### config.mk
export PLATFORM = ihp-sg13g2
export DESIGN_NAME = mem_block_arbiter
export DESIGN_NICKNAME = d
export VERILOG_FILES = /design/src/rtl/mem_block_arbiter_pkg.sv /design/src/rtl/mem_block_arbiter_rr.sv /design/src/rtl/mem_block_arbiter.sv
export SDC_FILE = /design/constraint.sdc
export NUM_CORES = 1
export LEC_CHECK = 0
export ABC_AREA = 1
export BUFFER_PORTS_ARGS = -buffer_cell sg13g2_buf_4
export CORE_AREA = 22 22 425 428
export CTS_BUF_LIST = sg13g2_buf_4 sg13g2_buf_8
export CTS_CLUSTER_SIZE = 5
export DETAILED_ROUTE_END_ITERATION = 12
export DIE_AREA = 0 0 447 450
export PLACE_DENSITY = 0.69
export SLEW_MARGIN = 15
export SYNTH_ARGS = -nofsm -noshare
export SYNTH_HDL_FRONTEND = slang
export SYNTH_SLANG_ARGS = --single-unit
### constraint.sdc
create_clock -name clk -period 13.73 [get_ports clk]
set_input_delay 0 -clock clk [delete_from_list [all_inputs] [get_ports clk]]
set_output_delay 0 -clock clk [all_outputs]
set_load 0.05 [all_outputs]
### src/rtl/mem_block_arbiter_pkg.sv
// Shared definitions for the icache/dcache memory-port arbiter:
// FSM states, requester identifiers and default bus widths.
package mem_block_arbiter_pkg;

  localparam int unsigned DEF_ADDR_W = 9;
  localparam int unsigned DEF_LINE_W = 256;

  typedef enum logic [1:0] {
    ST_IDLE = 2'd0,
    ST_XFER = 2'd1,
    ST_RESP = 2'd2
  } arb_state_t;

  typedef enum logic {
    REQ_IC = 1'b0,
    REQ_DC = 1'b1
  } req_id_t;

endpackage

### src/rtl/mem_block_arbiter_rr.sv
// Two-way round-robin pick between icache and dcache.
// Also owns the last-grant history, which advances only on a grant strobe.
module rr_arb2
  import mem_block_arbiter_pkg::*;
(
  input  logic clk,
  input  logic reset,
  input  logic ic_req,
  input  logic dc_req,
  input  logic grant_en,
  output logic gnt_ic,
  output logic gnt_dc
);

  req_id_t last_grant;

  // On a tie the side that did not win last time gets the port.
  always_comb begin
    gnt_ic = ic_req && (!dc_req || (last_grant == REQ_DC));
    gnt_dc = dc_req && !gnt_ic;
  end

  always_ff @(posedge clk or posedge reset) begin
    if (reset) begin
      last_grant <= REQ_DC;
    end else if (grant_en && (gnt_ic || gnt_dc)) begin
      last_grant <= gnt_ic ? REQ_IC : REQ_DC;
    end
  end

endmodule

### src/rtl/mem_block_arbiter.sv
// Shares one line-wide memory port between the icache (reads) and the
// dcache (reads and write-backs); IDLE -> XFER -> RESP per transfer.
module mem_block_arbiter
  import mem_block_arbiter_pkg::*;
#(
  parameter int unsigned ADDR_W = DEF_ADDR_W,
  parameter int unsigned LINE_W = DEF_LINE_W
) (
  input  logic              clk,
  input  logic              reset,
  input  logic              ic_req,
  input  logic [ADDR_W-1:0] ic_addr,
  output logic              ic_ack,
  output logic [LINE_W-1:0] ic_rdata,
  output logic              ic_busy,
  input  logic              dc_req,
  input  logic              dc_we,
  input  logic [ADDR_W-1:0] dc_addr,
  input  logic [LINE_W-1:0] dc_wdata,
  output logic              dc_ack,
  output logic [LINE_W-1:0] dc_rdata,
  output logic              dc_busy,
  output logic              mem_req,
  output logic              mem_we,
  output logic [ADDR_W-1:0] mem_addr,
  output logic [LINE_W-1:0] mem_wdata,
  input  logic [LINE_W-1:0] mem_rdata,
  input  logic              mem_ready
);

  arb_state_t state, state_nxt;
  req_id_t    owner;
  logic       gnt_ic, gnt_dc;
  logic       grant, done;
  logic       in_idle;

  assign in_idle = (state == ST_IDLE);

  rr_arb2 u_rr (
    .clk      (clk),
    .reset    (reset),
    .ic_req   (ic_req),
    .dc_req   (dc_req),
    .grant_en (in_idle),
    .gnt_ic   (gnt_ic),
    .gnt_dc   (gnt_dc)
  );

  always_ff @(posedge clk or posedge reset) begin
    if (reset) state <= ST_IDLE;
    else       state <= state_nxt;
  end

  always_comb begin
    state_nxt = state;
    unique case (state)
      ST_IDLE: if (gnt_ic || gnt_dc) state_nxt = ST_XFER;
      ST_XFER: if (mem_ready)        state_nxt = ST_RESP;
      ST_RESP:                       state_nxt = ST_IDLE;
      default:                       state_nxt = ST_IDLE;
    endcase
  end

  // Transfer strobes that steer the registered datapath below.
  always_comb begin
    grant = in_idle && (gnt_ic || gnt_dc);
    done  = (state == ST_XFER) && mem_ready;
  end

  always_ff @(posedge clk or posedge reset) begin
    if (reset) begin
      owner     <= REQ_IC;
      mem_req   <= 1'b0;
      mem_we    <= 1'b0;
      mem_addr  <= '0;
      mem_wdata <= '0;
      ic_busy   <= 1'b0;
      dc_busy   <= 1'b0;
      ic_ack    <= 1'b0;
      dc_ack    <= 1'b0;
      ic_rdata  <= '0;
      dc_rdata  <= '0;
    end else begin
      ic_ack <= done && (owner == REQ_IC);
      dc_ack <= done && (owner == REQ_DC);

      if (grant) begin
        owner     <= gnt_ic ? REQ_IC : REQ_DC;
        mem_req   <= 1'b1;
        mem_we    <= gnt_dc && dc_we;
        mem_addr  <= gnt_ic ? ic_addr : dc_addr;
        mem_wdata <= gnt_ic ? '0 : dc_wdata;
        ic_busy   <= gnt_dc;
        dc_busy   <= gnt_ic;
      end else if (state == ST_RESP) begin
        ic_busy <= 1'b0;
        dc_busy <= 1'b0;
      end

      if (done) begin
        mem_req <= 1'b0;
        if (owner == REQ_IC)  ic_rdata <= mem_rdata;
        else if (!mem_we)     dc_rdata <= mem_rdata;
      end
    end
  end

endmodule

After elaboration in Yosys (flattened, before gate mapping)
Cells that the tools add are included.
- register bits after elaboration: 787
- output and inout port bits: 783
- bits of input ports: 536
- word-level logic and storage cells: 47
- reductions and logical operators: 17
- bitwise operators: 2
- equality and inequality tests: 4
- multiplexer cells: 11
- operators with widths (cell ; count):
    256-bit two-way mux ; 1
    9-bit two-way mux ; 1
    1-bit logical AND ; 7
    1-bit two-way mux ; 6
    2-bit two-way mux ; 2
    2-bit != test (second input constant) ; 2
    2-bit one-hot mux with 2 select lines ; 1
    2-bit AND reduction ; 2
    2-bit nonzero test ; 2
    3-bit AND reduction ; 1
    2-bit by 1-bit equality test with 1-bit output (second input constant) ; 1
    2-bit equality test (second input constant) ; 1
    1-bit logical NOT ; 2
    2-bit logical NOT ; 1
    1-bit logical OR ; 2
    1-bit NOT ; 2

Depth between registers and ports, before layout
- word-level depth: 9
- depth in mapped cells: 9
- gate-level depth less buffers: 6

Modules after synthesis
Synthesis repeated with hierarchy kept, for this count alone.
- cell total of the unflattened synthesis: 3377
- area total of the unflattened synthesis: 60232.6 sq um
- modules (own cells, without submodules) (module ; cells each ; instances ; area each (sq um) ; seq. area each (sq um)):
    mem_block_arbiter ; 3366 ; 1 ; 60103.8 ; 38505.2
    rr_arb2 ; 11 ; 1 ; 128.8 ; 49.0

Least setup slack after synthesis
OpenSTA, ideal clock, no wires.
- kind: register to register
- start: register state[1]
- end: register ic_rdata[100]
- data required time: 13.604 ns
- stages on the path, launching flop included: 10
- path slack: 12.770 ns
- clock period less this slack: 0.960 ns
- buffers on the path: 4
- library setup time: 0.126 ns
- arrival time: 0.834 ns
- cells stage by stage: dfrbpq_1 > inv_4 > nand3_1 > inv_2 > nand2_2 > buf_8 > buf_16 > buf_16 > buf_16 > o21ai_1
- cells in the longest elaborated chain, start to end: 3
- RTL lines (item ; line ; source):
    start: declaration ; mem_block_arbiter.sv:31 ; arb_state_t state, state_nxt;
    start signal: assignment ; mem_block_arbiter.sv:51 ; else state <= state_nxt;
    2-bit by 1-bit equality test with 1-bit output ; mem_block_arbiter.sv:67 ; done = (state == ST_XFER) && mem_ready;
    1-bit logical AND ; mem_block_arbiter.sv:67 ;
    2-bit AND reduction (no source line) ; n/a ;
    end signal: assignment ; mem_block_arbiter.sv:102 ; if (owner == REQ_IC) ic_rdata <= mem_rdata;
    end: declaration ; mem_block_arbiter.sv:14 ; output logic [LINE_W-1:0] ic_rdata,
No other way between the ends.
A chain may end at the register's enable or synchronous reset.

==> flow_summary.yaml <==
worst_setup_path:
  critPathCaptureType: "asynchronous set/reset pin"
  worstPathRequired_ns: 14.00
  slowest_stage: "dlygate4sd3_1"
  slowest_delay_ns: 0.36
  regToRegStartpoint: "state[1]$_DFFE_PP0P_"
  reg2reg_depth: 12
  r2r_end: "dc_rdata[122]$_DFFE_PP0P_"
  critPathKind: "in -> async"
  crit_path_start_kind: "input port"
  r2r_slack_ns: 11.33
  critPathTopFamily: "buffers and inverters"
  worstPathArrival_ns: 3.03
  path_max_fanout: 8
  critical_path_buf_inv_count: 13
  crit_path_cell_trace: "dlygate4sd3_1 -> buf_4 -> inv_1 -> buf_1 -> buf_1 -> buf_1 -> buf_1 -> buf_1 -> buf_1 -> buf_1 -> buf_1 -> buf_1 -> buf_1"
  crit_top_cell: "buf_1"
worst_hold_path:
  hp-class: "in -> reg"
  hp-start: "dc_wdata[166]"
  hold_path_end: "mem_wdata[166]$_DFFE_PP0P_"
  holdPathStages: 4
logic_synthesis:
  synth_cell_types: 20
  synth.top_cells.by_area: "dfrbpq_1, nand2_1, nand3_1"
  synth_warnings: 1
  netlist_area_um2: 60800
  syn_inst: 3405
  ys_ff_latch: 787
  syn_avg_cell_area_um2: 17.9
  netlist.area_leader.share_pct: 63.4
  netlist.top_cell.by_area: "dfrbpq_1"
  syn-num-nets: 3941
  synth_seq_area_share_pct: 63.4
cts:
  clock_tree.buffer_depth: 4
  numCtsBuffers: 207
  clockRootBuffer: "buf_8"
  worstSkewPairLatency_ns: 0.46
  clock-sinks: 787
  cts_tree: "built"
  post-cts-setup-buffers: 0
  cts_max_level: 5
  clk_pin_slew_worst_paths_ns: 0.03
routing:
  dr.pass1.iters: 7
  viasPerCell: 5.91
  drt_iter0_drc: 2755
  drc: 0
  wire_per_inst_um: 39.2
  drt-total-wl_mm: 224
  dr_total_vias: 33800
  ant_nets: 0
outcome:
  status: "finished with violations"
  violations: "fanout limit"
timing:
  maxSlewViolCount: 0
  slew-limit-headroom_pct: 81.5
  post-route-period-util_pct: 20.1
  rsz0062_at_grt: "false"
  tightest_slew_ns: 0.464
  setup_viol: 0
  hold_viol: 0
  setup_tns_ns: 0
  drv_fanout: 1
  finalWorstSetupSlack_ns: 10.97
  period_minus_slack_ns: 2.76
  clock.fmax_mhz: 363
  finalClockSkew_ns: 0.0144
floorplanning:
  dieArea_um2: 201000
  rows: 107
  die-width_um: 447
  start_util_pct: 37.3
  taps: 0
  ios: 1319
  die_h_um: 450
  core_um2: 163000
pwr:
  peakVddDrop_v: 0.00893
  power_density_nw_per_um2: 118
  power_leakage_uw: 5.32
run:
  drv_cap: 0
final_layout:
  final_cell_mix: "buf_4, nand2_1, dfrbpq_1, dlygate4sd3_1"
  finalNetCount: 6240
  drive_gt1_share_pct: 26.9
  area_delta_synth_final_pct: 53.3
  n_fill_cell: 8066
  final_common_cell: "buf_4"
grt:
  antenna_found_initial: 3
  grt_max_degree: 17
  use_metal2_pct: 32.8
  grt_util_metal4_pct: 1.62
  grt_pass1_vias: 34200
  grt_pass1_wl_mm: 308
  grt.overflow.total: 0
  grt_most_used_layer: "Metal2"
  grt.total_usage_pct: 13.9
  grtUsagemetal3_pct: 22.4
placed_design:
  gp_congestion: 0.679
  dpl_worst_slack_ns: 10.86
  io_buffers: 1318
  dp_hpwl_mm: 178
Yosys cell counts:
master / n
a21oi_1: 1
buf_2: 68
nand2_2: 1
nand3_1: 523
buf_1: 7
buf_16: 18
buf_4: 105
nor2_1: 3
buf_8: 38
nand4_1: 1
dfrbpq_1: 787
inv_4: 1
nand2b_1: 10
o21ai_1: 518
nor2b_2: 1
inv_1: 520
inv_2: 3
a21o_1: 1
nand3b_1: 9
nand2_1: 790
power by group:
group          total (µW)  switching [µW]  internal, µW
registers            4850             402          4450
logic                4330            2900          1430
clock network        1820             696          1120
state kept, by name, indices dropped and copies added (netlist names):
| signal | count |
|---|---|
| dc_ack | 1 |
| dc_busy | 1 |
| dc_rdata | 256 |
| ic_ack | 1 |
| ic_busy | 1 |
| ic_rdata | 256 |
| mem_addr | 9 |
| mem_req | 1 |
| mem_wdata | 256 |
| mem_we | 1 |
| owner | 1 |
| state | 2 |
| u_rr.last_grant | 1 |
logic make-up (layout without fill, tap and decap cells):
group | after synthesis | in the layout | synth area share, %
AND/OR/NAND/NOR | 1338 | 1338 | 17.7
flip-flops | 787 | 787 | 63.4
buffers and inverters | 760 | 3062 | 11.1
AO/OA/AOI/OAI | 520 | 520 | 7.77
other | 0 | 1 | 0
worst max path at each step:
stage	from	endpoint	cells past startpoint
floorplan	reset	dc_ack$_DFF_PP0_	1
global placement	reset	mem_wdata[165]$_DFFE_PP0P_	12
detailed placement	reset	mem_wdata[155]$_DFFE_PP0P_	12
CTS	reset	mem_wdata[152]$_DFFE_PP0P_	13
global route	reset	mem_wdata[151]$_DFFE_PP0P_	13
finish	reset	mem_wdata[152]$_DFFE_PP0P_	13
layout make-up:
class | count | area (µm²) | area share [%]
diodes | 1 | 5.44 | 0.00584
clock buffers | 209 | 4930 | 5.29
clock inverters | 3 | 16.3 | 0.0175
inverters | 524 | 2860 | 3.07
multi-input cells | 1858 | 15500 | 16.6
flip-flops and latches | 787 | 38600 | 41.4
repair buffers | 2326 | 31300 | 33.6
tightest hold or removal path: cells and delay by family:
kind                   cells  cell delay (ns)
AO/OA/AOI/OAI              1             0.04
buffers and inverters      2             0.45
AND/OR/NAND/NOR            1             0.04
layer usage:
layer	vias up	wire length (µm)
Metal1	16100	-
Metal2	16300	109000
Metal3	1418	100000
Metal4	33	13900
Metal5	-	337
metrics by stage:
step	hold slack, ns	cells	utilization [%]	power (µW)	area [µm²]
finish	0.104	5708	57.2	11000	93200
global route	0.0221	5708	57.2	11400	93200
CTS	0.0199	5707	57.2	10900	93200
detailed placement	0.172	4956	48.8	9010	79400
global placement	0.168	4956	48.8	8960	79400
floorplan	0.0809	3405	-	7420	60800
what timing repair did:
action	4_1_cts	5_1_grt
hold buffers	539	0
hold endpoints to repair	788	0
gates resized for setup	0	0
(Power assumes the default switching activity.)
